File: config.mk
export PLATFORM = ihp-sg13g2
export DESIGN_NAME = seq_alu
export DESIGN_NICKNAME = d
export VERILOG_FILES = /design/src/rtl/seq_alu.sv
export SDC_FILE = /design/constraint.sdc
export NUM_CORES = 1
export LEC_CHECK = 0
export BUFFER_PORTS_ARGS = -buffer_cell sg13g2_buf_2
export CORE_AREA = 25 25 157 160
export DETAILED_ROUTE_END_ITERATION = 12
export DIE_AREA = 0 0 182 185
export PLACE_DENSITY = 0.79
export SYNTH_ARGS = -nofsm -noshare
export SYNTH_HDL_FRONTEND = slang
export SYNTH_SLANG_ARGS = --single-unit
File: constraint.sdc
create_clock -name clk -period 3.6 [get_ports clk]
set_clock_uncertainty 0.15 [all_clocks]
set_input_delay 0.72 -clock clk [delete_from_list [all_inputs] [get_ports clk]]
set_output_delay 0.72 -clock clk [all_outputs]
set_load 0.005 [all_outputs]
File: src/rtl/seq_alu.sv
// seq_alu: sequential ALU with an IDLE/EXEC/FINISH handshake.
// Add/sub/logic/shift finish after one EXEC cycle. Mul (shift-add) and div/mod
// (restoring) resolve one bit per cycle and take NUM_BITS EXEC cycles.
// Optional feature: define SEQ_ALU_ASR_EN to make opcode 4'b1101 an
// arithmetic right shift; otherwise 4'b1101 behaves as an undefined opcode.
// Ports:
//   clk, rst_n     - clock, synchronous active-low reset
//   start, A, B, S - request strobe, operands and opcode (sampled in IDLE only)
//   busy, done     - busy in EXEC/FINISH, done is a one-cycle pulse in FINISH
//   R, N, Z, C, V  - registered result and flags, updated on entry to FINISH
module seq_alu #(
  parameter int NUM_BITS = 8
) (
  input  logic                clk,
  input  logic                rst_n,
  input  logic                start,
  input  logic [NUM_BITS-1:0] A,
  input  logic [NUM_BITS-1:0] B,
  input  logic [3:0]          S,
  output logic                busy,
  output logic                done,
  output logic [NUM_BITS-1:0] R,
  output logic                N,
  output logic                Z,
  output logic                C,
  output logic                V
);

  localparam int CW  = $clog2(NUM_BITS);
  localparam int MSB = NUM_BITS - 1;
  localparam logic [NUM_BITS-1:0] WIDTH_V = NUM_BITS'(NUM_BITS);

  localparam logic [3:0] OP_ADD = 4'b0000;
  localparam logic [3:0] OP_SUB = 4'b0001;
  localparam logic [3:0] OP_MUL = 4'b0010;
  localparam logic [3:0] OP_DIV = 4'b0011;
  localparam logic [3:0] OP_MOD = 4'b0100;
  localparam logic [3:0] OP_AND = 4'b1000;
  localparam logic [3:0] OP_OR  = 4'b1001;
  localparam logic [3:0] OP_XOR = 4'b1010;
  localparam logic [3:0] OP_LSL = 4'b1011;
  localparam logic [3:0] OP_LSR = 4'b1100;
`ifdef SEQ_ALU_ASR_EN
  localparam logic [3:0] OP_ASR = 4'b1101;
`endif

  typedef enum logic [1:0] {IDLE, EXEC, FINISH} state_t;

  state_t              state_q, state_d;
  logic [NUM_BITS-1:0] a_q, b_q;
  logic [3:0]          op_q;
  // Shared iterative working pair: mul keeps {partial high, multiplier/low},
  // div/mod keep {remainder, dividend/quotient}.
  logic [NUM_BITS-1:0] hi_q, lo_q;
  logic [CW-1:0]       cnt_q;
  logic [NUM_BITS-1:0] r_q;
  logic                n_q, z_q, c_q, v_q;

  logic                multi;
  logic [NUM_BITS:0]   mul_sum;
  logic [NUM_BITS-1:0] mul_hi, mul_lo;
  logic [NUM_BITS:0]   div_part;
  logic [NUM_BITS-1:0] div_hi, div_lo;
  logic [NUM_BITS:0]   add_sum;
  logic [NUM_BITS-1:0] sub_dif;
  logic [NUM_BITS-1:0] res_r;
  logic                res_c, res_v;

  assign multi = (op_q == OP_MUL) || (op_q == OP_DIV) || (op_q == OP_MOD);

  // State register
  always_ff @(posedge clk) begin
    if (!rst_n) state_q <= IDLE;
    else        state_q <= state_d;
  end

  // Next-state logic
  always_comb begin
    state_d = state_q;
    case (state_q)
      IDLE:    if (start) state_d = EXEC;
      EXEC:    if (!multi || (cnt_q == '0)) state_d = FINISH;
      FINISH:  state_d = IDLE;
      default: state_d = IDLE;
    endcase
  end

  // Output logic
  always_comb begin
    busy = (state_q == EXEC) || (state_q == FINISH);
    done = (state_q == FINISH);
  end

  // One shift-add step: add A when the current multiplier bit is set, then
  // shift the {carry, high, low} chain right by one.
  always_comb begin
    mul_sum = {1'b0, hi_q} + (lo_q[0] ? {1'b0, a_q} : '0);
    mul_hi  = mul_sum[NUM_BITS:1];
    mul_lo  = {mul_sum[0], lo_q[MSB:1]};
  end

  // One restoring-division step. The remainder stays below B, so after a
  // successful subtract the difference always fits in NUM_BITS bits.
  always_comb begin
    div_part = {hi_q, lo_q[MSB]};
    if (div_part >= {1'b0, b_q}) begin
      div_hi = div_part[MSB:0] - b_q;
      div_lo = {lo_q[MSB-1:0], 1'b1};
    end else begin
      div_hi = div_part[MSB:0];
      div_lo = {lo_q[MSB-1:0], 1'b0};
    end
  end

  assign add_sum = {1'b0, a_q} + {1'b0, b_q};
  assign sub_dif = a_q - b_q;

  // Result for the op finishing this cycle; multi-cycle ops use the final step.
  always_comb begin
    res_r = '0;
    res_c = 1'b0;
    res_v = 1'b0;
    case (op_q)
      OP_ADD: begin
        res_r = add_sum[MSB:0];
        res_c = add_sum[NUM_BITS];
        res_v = (a_q[MSB] == b_q[MSB]) && (add_sum[MSB] != a_q[MSB]);
      end
      OP_SUB: begin
        res_r = sub_dif;
        res_c = (a_q >= b_q);
        res_v = (a_q[MSB] != b_q[MSB]) && (sub_dif[MSB] != a_q[MSB]);
      end
      OP_MUL: begin
        res_r = mul_lo;
        res_v = |mul_hi;
      end
      OP_DIV: begin
        res_r = (b_q == '0) ? '1 : div_lo;
        res_v = (b_q == '0);
      end
      OP_MOD: begin
        res_r = (b_q == '0) ? '1 : div_hi;
        res_v = (b_q == '0);
      end
      OP_AND: res_r = a_q & b_q;
      OP_OR:  res_r = a_q | b_q;
      OP_XOR: res_r = a_q ^ b_q;
      OP_LSL: res_r = (b_q >= WIDTH_V) ? '0 : (a_q << b_q);
      OP_LSR: res_r = (b_q >= WIDTH_V) ? '0 : (a_q >> b_q);
`ifdef SEQ_ALU_ASR_EN
      OP_ASR: res_r = (b_q >= WIDTH_V) ? {NUM_BITS{a_q[MSB]}}
                                       : NUM_BITS'($signed(a_q) >>> b_q);
`endif
      default: res_r = '0;
    endcase
  end

  // Datapath: operand capture, iteration, and result/flag registers
  always_ff @(posedge clk) begin
    if (!rst_n) begin
      a_q   <= '0;
      b_q   <= '0;
      op_q  <= '0;
      hi_q  <= '0;
      lo_q  <= '0;
      cnt_q <= '0;
      r_q   <= '0;
      n_q   <= 1'b0;
      z_q   <= 1'b0;
      c_q   <= 1'b0;
      v_q   <= 1'b0;
    end else begin
      if (state_q == IDLE && start) begin
        a_q   <= A;
        b_q   <= B;
        op_q  <= S;
        hi_q  <= '0;
        lo_q  <= (S == OP_MUL) ? B : A;
        cnt_q <= CW'(NUM_BITS - 1);
      end
      if (state_q == EXEC) begin
        if (op_q == OP_MUL) begin
          hi_q <= mul_hi;
          lo_q <= mul_lo;
        end else begin
          hi_q <= div_hi;
          lo_q <= div_lo;
        end
        cnt_q <= cnt_q - 1'b1;
        if (state_d == FINISH) begin
          r_q <= res_r;
          n_q <= res_r[MSB];
          z_q <= (res_r == '0);
          c_q <= res_c;
          v_q <= res_v;
        end
      end
    end
  end

  assign R = r_q;
  assign N = n_q;
  assign Z = z_q;
  assign C = c_q;
  assign V = v_q;

endmodule

After elaboration in Yosys (flattened, before gate mapping)
Cells that the tools add are included.
{ "totals": {"regBits": 53, "inputBits": 23, "output_inout_bits": 14, "elab_cells": 81} }
{ "classes": {"addsub": 5, "n_lt_le_gt_ge": 3, "eq_ne": 17, "shift": 2, "muxes": 22, "n_bitwise": 3, "reduce_logical": 17} }
{ "op_table": {"columns": ["op", "count"], "rows": [
  ["$mux W8", 13],
  ["$pmux W8 S10", 1],
  ["$eq A4 B4 Y1 const B", 5],
  ["$add A8 B8 Y9", 2],
  ["$logic_not A8 Y1", 2],
  ["$sub A8 B8 Y8", 2],
  ["$eq A4 B2 Y1 const B", 3],
  ["$ge A9 B8 Y1", 1],
  ["$and A8 B8 Y8", 1],
  ["$ge A8 B4 Y1 const B", 1],
  ["$ge A8 B8 Y1", 1],
  ["$or A8 B8 Y8", 1],
  ["$reduce_or A8 Y1", 1],
  ["$shl A8 B8 Y8", 1],
  ["$shr A8 B8 Y8", 1],
  ["$xor A8 B8 Y8", 1],
  ["$mux W3", 2],
  ["$eq A2 B2 Y1 const B", 2],
  ["$eq A4 B1 Y1 const B", 1],
  ["$eq A4 B3 Y1 const B", 1],
  ["$logic_not A4 Y1", 1],
  ["$logic_or A1 B1 Y1", 4],
  ["$mux W2", 2],
  ["$pmux W1 S4", 1],
  ["other kinds (14)", 18]
]} }

Longest topological paths before layout
Gate-level depths: netlist of the first run.
{ "depth": {"word_depth": 9, "ltp_mapped": 13, "ltp_nobuf": 9} }

Least setup slack after synthesis of the first run
No wires, ideal clock.
{ "synth_path": {"path_kind": "reg2reg", "startpoint": "register hi_q[0]", "endpoint": "register z_q, in the netlist Z", "setup_ps": 127, "arrival_ps": 1582, "t_required_ps": 3323, "slack_ps": 1740, "stages_incl_launch_ff": 13, "path_buffers": 3, "synth_period_minus_slack_ps": 1860, "path_cell_list": "dfrbpq_1 -> buf_8 -> nor2b_2 -> a221oi_1 -> buf_2 -> a21o_1 -> buf_4 -> a221oi_1 -> o21ai_1 -> mux2_1 -> o21ai_1 -> or4_1 -> o21ai_1"} }
{ "synth_between": {"elab_chain_cells": 5, "elab_cells_between_ends": 9, "cone_classes": "add/sub: 2; order compare: 1; mux: 5; reduce/logical: 1"} }
{ "synth_rtl": {"columns": ["element", "line", "source"], "rows": [
  ["from (decl)", "54", "logic [NUM_BITS-1:0] hi_q, lo_q;"],
  ["from (signal assigned)", "184", "hi_q <= mul_hi;"],
  ["from (signal assigned)", "187", "hi_q <= div_hi;"],
  ["$sub A8 B8 Y8 or $ge A9 B8 Y1 (tied branches)", "107, 106", null],
  ["$mux W8 or $mux W1 (tied branches)", "106", "if (div_part >= {1'b0, b_q}) begin"],
  ["$mux W8 (on tied branches)", "143, 139", null],
  ["$pmux W8 S10 (*)", "123", "case (op_q)"],
  ["$logic_not A8 Y1 (*)", "194", "z_q <= (res_r == '0);"],
  ["to (signal assigned)", "194", null],
  ["to (decl)", "57", "logic n_q, z_q, c_q, v_q;"]
]} }
Mark *: on every way between the ends. The rest lies on a longest branch, timed or not.
A chain may end at the register's enable or synchronous reset.

Worst setup path after layout of the first run
{ "layout_path": {"startpoint": "register b_q[1]", "endpoint": "register z_q, in the netlist Z"} }
{ "layout_between": {"elab_chain_cells": 5, "elab_cells_between_ends": 19, "cone_classes": "add/sub: 3; order compare: 2; shift: 2; mux: 7; bitwise: 3; reduce/logical: 2"} }
{ "layout_rtl": {"columns": ["element", "line", "source"], "rows": [
  ["from (decl)", "50", "logic [NUM_BITS-1:0] a_q, b_q;"],
  ["from (signal assigned)", "163", "b_q <= '0;"],
  ["from (signal assigned)", "176", "b_q <= B;"],
  ["$sub A8 B8 Y8 or $ge A9 B8 Y1 (tied branches)", "107, 106", null],
  ["$mux W8 or $mux W1 (tied branches)", "106", null],
  ["$mux W8 (on tied branches)", "143, 139", null],
  ["$pmux W8 S10 (*)", "123", null],
  ["$logic_not A8 Y1 (*)", "194", null]
]} }
Marks and branches as above.

==> impl_metrics.csv, run 1 <==
group,metric,value,unit
place,io_buffer_count,36,
pwr,p_seq_share,55.3,%
worst_setup_path,path_cells,"buf_1, buf_1, nor2b_2, a21oi_1, a221oi_1, or4_1, a221oi_1, a221oi_1, nand4_1, or4_1, o21ai_1",
die,initial_core_util,59.1,%
layout,fin_cells,927,
grt,grt_max_degree,9,
pwr,clock_power_share,15.1,%
synthesis,synth_area_leaders,"dfrbpq_1 (25%), nand2_1 (7.3%), a21oi_1 (6.6%), o21ai_1 (6.6%), nor2_1 (5.7%)",
synthesis,syn_area_per_cell,12.4,um2
die,die_h,185,um
clock_tree,clockBufferDepth,2,
worst_hold_path,worstHoldPathType,"flip-flop to flip-flop",
place,dpl_cell_area,10700,um2
pwr,power.density,142,nW/um2
clock_tree,cts_max_level,3,
worst_setup_path,critPathMaxStageDelay,260,ps
layout,nets,948,
synthesis,synthCells,833,
sta,max_freq,416,MHz
synthesis,synth_warnings,1,
synthesis,synthesis.area,10300,um2
sta,hold_viol,0,
worst_setup_path,reg2regPathDepth,11,
worst_setup_path,cp_num_buf_inv,2,
sta,drv_fanout,0,
worst_setup_path,crit_type,"flip-flop to flip-flop",
run_status,status,"completed",
routing,via_per_inst,7.09,
sta,rsz0062_at_grt,"false",
layout,drive_gt1_share,6.36,%
grt,track_usage,10.4,%
worst_setup_path,cp_common_cell,"a221oi_1",
worst_setup_path,startpoint_type,"flip-flop",
layout,antenna_cells,0,
worst_setup_path,worst_setup_path_end_kind,"flip-flop",
pwr,power.net_switching,0.452,mW
pwr,p_int,1.09,mW
die,tapCellCount,0,
worst_setup_path,worst_ep_required_time,3560,ps
worst_setup_path,crit_slowest_cell,"a221oi_1",
layout,nFillCells,990,
synthesis,yosysSeqAreaShare,24.8,%
grt,grt_pass1_wl,40800,um
place,detailed_place_hpwl,21500,um
clock_tree,numCtsBuffers,9,
worst_hold_path,holdPathStages,2,
clock_tree,clock_sinks,52,
pwr,peakVddDrop,2.05,mV
die,ios,37,
clock_tree,hold_buffers,0,
pwr,power.share.switching,29.2,%
synthesis,ys_seq_elements,52,
routing,first_iter_violations,801,
place,gp_congestion,0.539,
layout,post-route-util,62.5,%
clock_tree,clock-root-buffer,"buf_4",
worst_setup_path,arrival,2360,ps
routing,detail-route-antenna-nets,0,
grt,grt_pass1_vias,6265,
sta,finalSetupViolations,0,
clock_tree,clk_latency,240,ps
routing,dr.pass1.iters,4,
sta,slew_viol_final,0,
layout,synthToLayoutAreaGrowth,5.69,%
sta,tightest_slew,1050,ps
synthesis,synth.distinct_cells,40,
layout,fin_area,10900,um2
place,place_ws,1120,ps
routing,routedWlPerCell,28.0,um
pwr,p_comb_share,29.6,%
worst_setup_path,crit_family,"compound AO/OA/AOI/OAI gates",
die,die-area,33700,um2
clock_tree,cts_tree,"done",
pwr,p_leak,443,nW
sta,maxSlewHeadroom,58.2,%
clock_tree,clk_pin_slew,50,ps
sta,layout_setup_ws,1200,ps
die,core,17400,um2
clock_tree,post-cts-setup-buffers,0,
synthesis,synth_area_leader_cell,"dfrbpq_1",
grt,overflow,0,
die,rows,35,
worst_setup_path,crit_path_max_fanout,8,
place,place_inst,914,
routing,drt_wl_total,25900,um
worst_setup_path,cp.depth,11,
routing,num_vias,6569,
grt,antenna_found_initial,0,
die,die_w,182,um
sta,final.min_clock_period,2400,ps
flow_run,cap_violations,0,
routing,drc,0,
clock_tree,cts_resized,0,
sta,post-route-period-util,66.8,%
sta,setup-tns-final,0,ps
synthesis,yosysTopAreaCellShare,24.8,%
-- metal layers --
metal	vias up	GRT usage [%]	wire, um
Metal1	3092	-	-
Metal2	2978	26.6	11900
Metal3	478	15.8	11100
Metal4	21	0.364	2750
Metal5	-	0	111
-- power groups by stage --
stage	logic (mW)	clock network, mW	registers (mW)
4_1_cts	0.445	0.237	0.854
2_1_floorplan	0.352	0	0.847
5_1_grt	0.500	0.260	0.857
3_3_place_gp	0.433	0	0.864
3_5_place_dp	0.442	0	0.866
6_report	0.458	0.234	0.855
-- worst reg2reg max path, stage by stage (launching register included) --
cell and delay, ps:
dfrbpq_1 230, buf_1 200, buf_1 210, nor2b_2 190
a21oi_1 130, a221oi_1 260, or4_1 160, a221oi_1 80
a221oi_1 250, nand4_1 150, or4_1 190, o21ai_1 90
-- cells by family after synthesis --
family          Yosys count  synth area share, %
flops                    52                 24.8
mux                      31                 6.05
compound gates          217                 21.4
buf+inv                 116                 9.79
xor+xnor                 35                 4.94
other cells               1               0.0705
simple gates            381                 33.0
-- state kept, by name, summed over array words and instances (netlist names) --
signal,count
b_q,8
C,1
Z,1
cnt_q,3
hi_q,8
R,8
op_q,4
a_q,8
state_q,2
lo_q,8
V,1
-- placed cells by master (no fill, tap or decap), types with 4 or more instances in the layout --
cell type	synthesis	layout
nand2_1	104	104
nor2_1	81	81
buf_1	56	79
o21ai_1	75	75
a21oi_1	75	75
dfrbpq_1	52	52
tiehi	1	52
buf_2	14	36
inv_1	30	34
nand3_1	33	33
a22oi_1	28	28
xnor2_1	28	28
mux2_1	28	28
nor3_1	27	27
nand2b_1	25	25
a221oi_1	21	21
nor2b_1	20	20
nand4_1	19	19
a21o_1	17	17
nor4_1	13	13
nand3b_1	13	13
buf_4	8	9
and3_1	8	8
or4_1	8	8
xor2_1	7	7
or2_1	6	6
and2_1	5	5
or3_1	5	5
nor2b_2	4	4
-- through the flow --
stage,total power [mW],hold slack [ps]
2_1_floorplan,1.20,132
3_3_place_gp,1.30,151
3_5_place_dp,1.31,148
4_1_cts,1.54,162
5_1_grt,1.62,179
6_report,1.55,160
-- Yosys cell counts --
| library cell | instances |
|---|---|
| a21o_1 | 17 |
| a21oi_1 | 75 |
| a21oi_2 | 1 |
| a221oi_1 | 21 |
| a22oi_1 | 28 |
| and2_1 | 5 |
| and3_1 | 8 |
| and4_1 | 2 |
| buf_1 | 56 |
| buf_16 | 1 |
| buf_2 | 14 |
| buf_4 | 8 |
| buf_8 | 6 |
| dfrbpq_1 | 52 |
| inv_1 | 30 |
| inv_2 | 1 |
| mux2_1 | 28 |
| mux4_1 | 3 |
| nand2_1 | 104 |
| nand2_2 | 1 |
| nand2b_1 | 25 |
| nand2b_2 | 1 |
| nand3_1 | 33 |
| nand3b_1 | 13 |
| nand4_1 | 19 |
| nor2_1 | 81 |
| nor2_2 | 2 |
| nor2b_1 | 20 |
| nor2b_2 | 4 |
| nor3_1 | 27 |
| nor3_2 | 1 |
| nor4_1 | 13 |
| nor4_2 | 3 |
| o21ai_1 | 75 |
| or2_1 | 6 |
| or3_1 | 5 |
| or4_1 | 8 |
| tiehi | 1 |
| xnor2_1 | 28 |
| xor2_1 | 7 |
-- final cells by class --
class	count	area, um2	share of cell area (%)
inverter	31	171	1.57
multi-input combinational	664	6730	61.9
timing repair buffer	115	900	8.27
sequential	52	2550	23.4
clock buffer	9	131	1.20
tie	52	377	3.47
clock inverter	4	21.8	0.200
-- worst paths after layout --
| kind | endpoint | start | slack (ps) |
|---|---|---|---|
| min | Z$_SDFFE_PN0P_ | Z$_SDFFE_PN0P_ | 160 |
| max reg2reg | Z$_SDFFE_PN0P_ | b_q[1]$_SDFFE_PN0P_ | 1200 |
| min reg2reg | Z$_SDFFE_PN0P_ | Z$_SDFFE_PN0P_ | 160 |
| max | Z$_SDFFE_PN0P_ | b_q[1]$_SDFFE_PN0P_ | 1200 |
(Power assumes the default switching activity.)
==> run 2, diff against run 1 <==
- CORE_AREA: 25 25 157 160 -> 25 25 161 164
- DIE_AREA: 0 0 182 185 -> 0 0 186 189
- PLACE_DENSITY: 0.79 -> 0.78
- clock period: 3.6 -> 2.1 ns (I/O delays scaled with it)
==> run 2 against run 1 <==
Net effect: final cell count is 9.1% higher; sequential power up 72%; sequential share of layout area decreased by 1.6 points; critical path type unchanged; critical path depth decreased by 1; global-route usage is 0.062 points lower; non-clock buffer count is 84 higher; largest cell class unchanged.
==> impl_metrics.csv, run 2 (synthesis results as in run 1) <==
group,metric,value,unit
routing,first_iter_violations,714,
sta,slew_viol_final,0,
worst_setup_path,startpoint_type,"flip-flop",
layout,synthToLayoutAreaGrowth,13.7,%
clock_tree,cts_tree,"done",
pwr,power.density,234,nW/um2
grt,grt_pass1_vias,6384,
clock_tree,clock-root-buffer,"buf_4",
pwr,total_power,2.74,mW
sta,final.min_clock_period,2060,ps
grt,grt_pass1_wl,41800,um
worst_setup_path,worst_setup_path_end_kind,"flip-flop",
sta,hold_ws,175,ps
flow_run,cap_violations,0,
routing,detail-route-antenna-nets,0,
clock_tree,cts_max_level,3,
routing,routedWlPerCell,27.4,um
routing,via_per_inst,6.97,
routing,dr.pass1.iters,5,
grt,track_usage,10.3,%
pwr,p_leak,467,nW
sta,finalSetupViolations,0,
worst_hold_path,worstHoldPathType,"flip-flop to flip-flop",
worst_setup_path,reg2reg_slack,40,ps
worst_setup_path,crit_type,"flip-flop to flip-flop",
sta,hold_viol,0,
routing,drt_wl_total,27700,um
sta,rsz0062_at_grt,"true",
die,die_h,189,um
die,die_w,186,um
pwr,peakVddDrop,6.81,mV
sta,drv_fanout,0,
layout,most-common-layout-cells,"buf_1 (131), nand2_1 (104), nor2_1 (79), o21ai_1 (75), a21oi_1 (72)",
run_status,status,"completed",
layout,post-route-util,63.5,%
layout,drive_gt1_share,10.9,%
place,gp_congestion,0.587,
clock_tree,hold_buffers,0,
worst_setup_path,arrival,2030,ps
die,rows,36,
worst_setup_path,worst_ep_required_time,2070,ps
die,tapCellCount,0,
die,die-area,35200,um2
die,core,18400,um2
clock_tree,clockBufferDepth,2,
routing,num_vias,7042,
grt,overflow,0,
sta,layout_setup_ws,44.6,ps
sta,maxSlewHeadroom,87.0,%
layout,nets,1032,
layout,antenna_cells,0,
clock_tree,clk_pin_slew,50,ps
clock_tree,clk_latency,250,ps
clock_tree,numCtsBuffers,9,
sta,post-route-period-util,97.9,%
worst_setup_path,crit_path_max_fanout,7,
die,initial_core_util,55.9,%
layout,nFillCells,1012,
place,detailed_place_hpwl,22200,um
sta,tightest_slew,325,ps
grt,antenna_found_initial,0,
place,io_buffer_count,36,
die,ios,37,
sta,max_freq,487,MHz
layout,mostFrequentLayoutCell,"buf_1",
grt,grt_max_degree,9,
routing,drc,0,
place,place_ws,-52.7,ps
clock_tree,clock_sinks,52,
==> run 2: final timing paths <==
| kind | startpoint | end | cells past startpoint |
|---|---|---|---|
| max | b_q[1]$_SDFFE_PN0P_ | Z$_SDFFE_PN0P_ | 10 |
| min | R[6]$_SDFFE_PN0P_ | R[6]$_SDFFE_PN0P_ | 2 |
| max reg2reg | b_q[1]$_SDFFE_PN0P_ | Z$_SDFFE_PN0P_ | 10 |
| min reg2reg | R[6]$_SDFFE_PN0P_ | R[6]$_SDFFE_PN0P_ | 2 |
==> run 2: stage by stage <==
stage	instances	instance area, um2	TNS (ps)
2_1_floorplan	884	10700	0
3_3_place_gp	961	11100	-58.3
3_5_place_dp	961	11100	-52.7
4_1_cts	978	11300	0
5_1_grt	1011	11700	-167
6_report	1011	11700	0
==> run 2: report_power, final <==
part           internal [mW]  switching [mW]
Clock                  0.164           0.222
Combinational          0.362           0.523
Sequential              1.42          0.0540
==> run 2: area by class of cell <==
class,instances,area [um2],share of cell area [%]
tie,52,377,3.23
clock buffer,9,131,1.12
sequential,52,2560,21.9
clock inverter,4,21.8,0.186
inverter,31,171,1.46
timing repair buffer,199,1620,13.8
multi-input combinational,664,6820,58.3
==> run 2: what timing repair did <==
action                     in CTS  in global routing
resized for setup               2                 38
pin swaps                       4                 29
setup endpoints to repair       2                 11
setup buffers                   4                 34
==> run 2: metal layers <==
metal	vias to the layer above	GRT usage, %	wire (um)
Metal1	3255	-	-
Metal2	3207	25.4	12400
Metal3	569	15.6	11600
Metal4	11	1.22	3680
Metal5	-	0	51
==> run 2: worst max-delay path, stage by stage (launching register included) <==
cell and delay [ps]:
dfrbpq_2 240, buf_8 100, nand2b_1 80, nand3_1 140, a221oi_1 320, or4_1 180
a221oi_1 80, a221oi_1 240, nand4_1 130, or4_1 190, o21ai_1 90
==> run 3, diff against run 2 <==
- ABC_AREA: unset -> 0
- REMOVE_ABC_BUFFERS: unset -> 1
==> run 3 against run 2 <==
Net effect: register-to-register slack about the same; die area unchanged; total power decreased by 0.39%; combinational power decreased by 2.9%; clock power increased by 4%; design area decreased by 1.6%; final cell count decreased by 1.9%; via count decreased by 3.9%; fmax decreased by 0.49%; global-route usage decreased by 0.056 points.
==> impl_metrics.csv, run 3 (synthesis results as in run 1) <==
group,metric,value,unit
layout,fin_area,11500,um2
layout,nets,1013,
routing,routedWlPerCell,27.4,um
worst_setup_path,crit_type,"flip-flop to flip-flop",
worst_setup_path,path_cells,"nor2b_2, a221oi_1, buf_2, buf_1, a21o_1, a221oi_1, or3_1, a21o_1, nand4_1, or4_1, o21ai_1",
grt,overflow,0,
worst_setup_path,crit_path_max_fanout,4,
clock_tree,cts_tree,"done",
layout,nFillCells,1050,
worst_setup_path,r2r-start,"hi_q[0]$_SDFFE_PN0P_",
worst_setup_path,crit_family,"compound AO/OA/AOI/OAI gates",
die,die_h,189,um
grt,grt_use_metal2,25.7,%
sta,drv_fanout,0,
sta,finalSetupViolations,0,
clock_tree,clk_latency,240,ps
place,detailed_place_hpwl,22400,um
grt,antenna_found_initial,0,
clock_tree,hold_buffers,0,
routing,first_iter_violations,648,
layout,seqCellArea,2560,um2
grt,grt_pass1_vias,6375,
worst_setup_path,worst_ep_required_time,2050,ps
routing,dr.pass1.iters,5,
worst_setup_path,startpoint_type,"flip-flop",
routing,num_vias,6766,
sta,slew_viol_final,0,
die,die-area,35200,um2
pwr,peakVddDrop,4.46,mV
routing,metal2Wirelength,12900,um
grt,grt_pass1_wl,41900,um
sta,maxSlewHeadroom,83.2,%
routing,drt_wl_total,27200,um
layout,antenna_cells,0,
place,io_buffer_count,36,
layout,drive_gt1_share,9.88,%
place,gp_congestion,0.611,
place,dpl_cell_area,11100,um2
die,ios,37,
die,tapCellCount,0,
grt,grt-busiest-layer,"Metal2",
routing,detail-route-antenna-nets,0,
sta,post-route-period-util,98.4,%
pwr,power.density,237,nW/um2
pwr,p_leak,472,nW
worst_hold_path,min_from,"R[6]$_SDFFE_PN0P_",
sta,hold_viol,0,
layout,mostFrequentLayoutCell,"buf_1",
worst_hold_path,hold_end,"R[6]$_SDFFE_PN0P_",
worst_hold_path,worstHoldPathType,"flip-flop to flip-flop",
worst_setup_path,r2r_end,"Z$_SDFFE_PN0P_",
worst_setup_path,reg2regPathDepth,11,
worst_setup_path,crit_slowest_cell,"a221oi_1",
clock_tree,clock_sinks,52,
worst_setup_path,worst_setup_path_end_kind,"flip-flop",
pwr,total_power,2.73,mW
die,core,18400,um2
routing,routed-wl-metal3,11100,um
die,die_w,186,um
clock_tree,clockBufferDepth,2,
layout,multi_input_area,6790,um2
grt,grtUsagemetal4,0.994,%
grt,track_usage,10.2,%
flow_run,cap_violations,0,
layout,most-common-layout-cells,"buf_1 (119), nand2_1 (104), nor2_1 (80), o21ai_1 (75), a21oi_1 (74)",
clock_tree,clk_pin_slew,60,ps
worst_setup_path,cp_num_buf_inv,2,
worst_hold_path,holdPathStages,2,
sta,rsz0062_at_grt,"true",
clock_tree,numCtsBuffers,9,
worst_setup_path,reg2reg_slack,30,ps
layout,synthToLayoutAreaGrowth,11.9,%
sta,tightest_slew,421,ps
grt,grt_util_metal3,15.2,%
clock_tree,clock-root-buffer,"buf_4",
routing,dr_wl_metal4,3000,um
clock_tree,cts_max_level,3,
sta,max_freq,484,MHz
run_status,status,"completed",
worst_setup_path,cp.depth,11,
grt,grt_max_degree,9,
routing,drc,0,
worst_setup_path,arrival,2020,ps
worst_setup_path,critPathMaxStageDelay,260,ps
die,rows,36,
sta,final.min_clock_period,2070,ps
routing,via_per_inst,6.82,
die,initial_core_util,55.9,%
run 3: cell types whose count changed in the layout (fill, tap and decap cells not counted), sizes merged:
cell	before	now
buf	208	189
run 3: worst min-delay path: stages, from the launching register on:
cell	delay, ps
dfrbpq_1	190
nor2_1	60
nor3_1	40
run 3: per-stage QoR:
stage | setup slack, ps | utilization, % | hold WS (ps) | instances | setup TNS, ps
after CTS | 0.211 | 61.3 | 178 | 975 | 0
final | 34.5 | 62.5 | 177 | 992 | 0
after floorplan | -286 | - | 131 | 799 | -6270
after detailed placement | -20.3 | 60.3 | 162 | 959 | -20.3
after global placement | 16.8 | 60.3 | 164 | 959 | 0
after global routing | -69.7 | 62.5 | 187 | 992 | -109
run 3: what timing repair did:
item                       in CTS  in global routing
setup buffers                   3                 17
setup endpoints to repair       2                 15
gates cloned                    0                  0
pin swaps                       2                 22
resized for setup               2                 22
run 3: final cells by class:
cell class,instances,area share (%)
Clock buffer,9,1.13
Inverter,31,1.48
Clock inverter,4,0.189
Timing Repair Buffer,180,12.7
Tie cell,52,3.28
Sequential cell,52,22.2
Multi-Input combinational cell,664,59.0
run 3: worst max path at each step:
stage,start,to
floorplan,start,a_q[0]$_SDFFE_PN0P_
global placement,b_q[1]$_SDFFE_PN0P_,Z$_SDFFE_PN0P_
detailed placement,b_q[1]$_SDFFE_PN0P_,Z$_SDFFE_PN0P_
CTS,a_q[1]$_SDFFE_PN0P_,V$_SDFFE_PN0P_
global route,hi_q[0]$_SDFFE_PN0P_,Z$_SDFFE_PN0P_
finish,hi_q[0]$_SDFFE_PN0P_,Z$_SDFFE_PN0P_
run 3: routing by layer:
layer   share of wire [%]  up-vias
Metal5               0.77        -
Metal4                 11       19
Metal3                 41      448
Metal2                 47     3064
Metal1                  -     3235
run 3: power by group:
group          switching (mW)  internal, mW  total [mW]
Combinational           0.512         0.346       0.859
Sequential             0.0550          1.41        1.47
Clock                   0.237         0.164       0.402
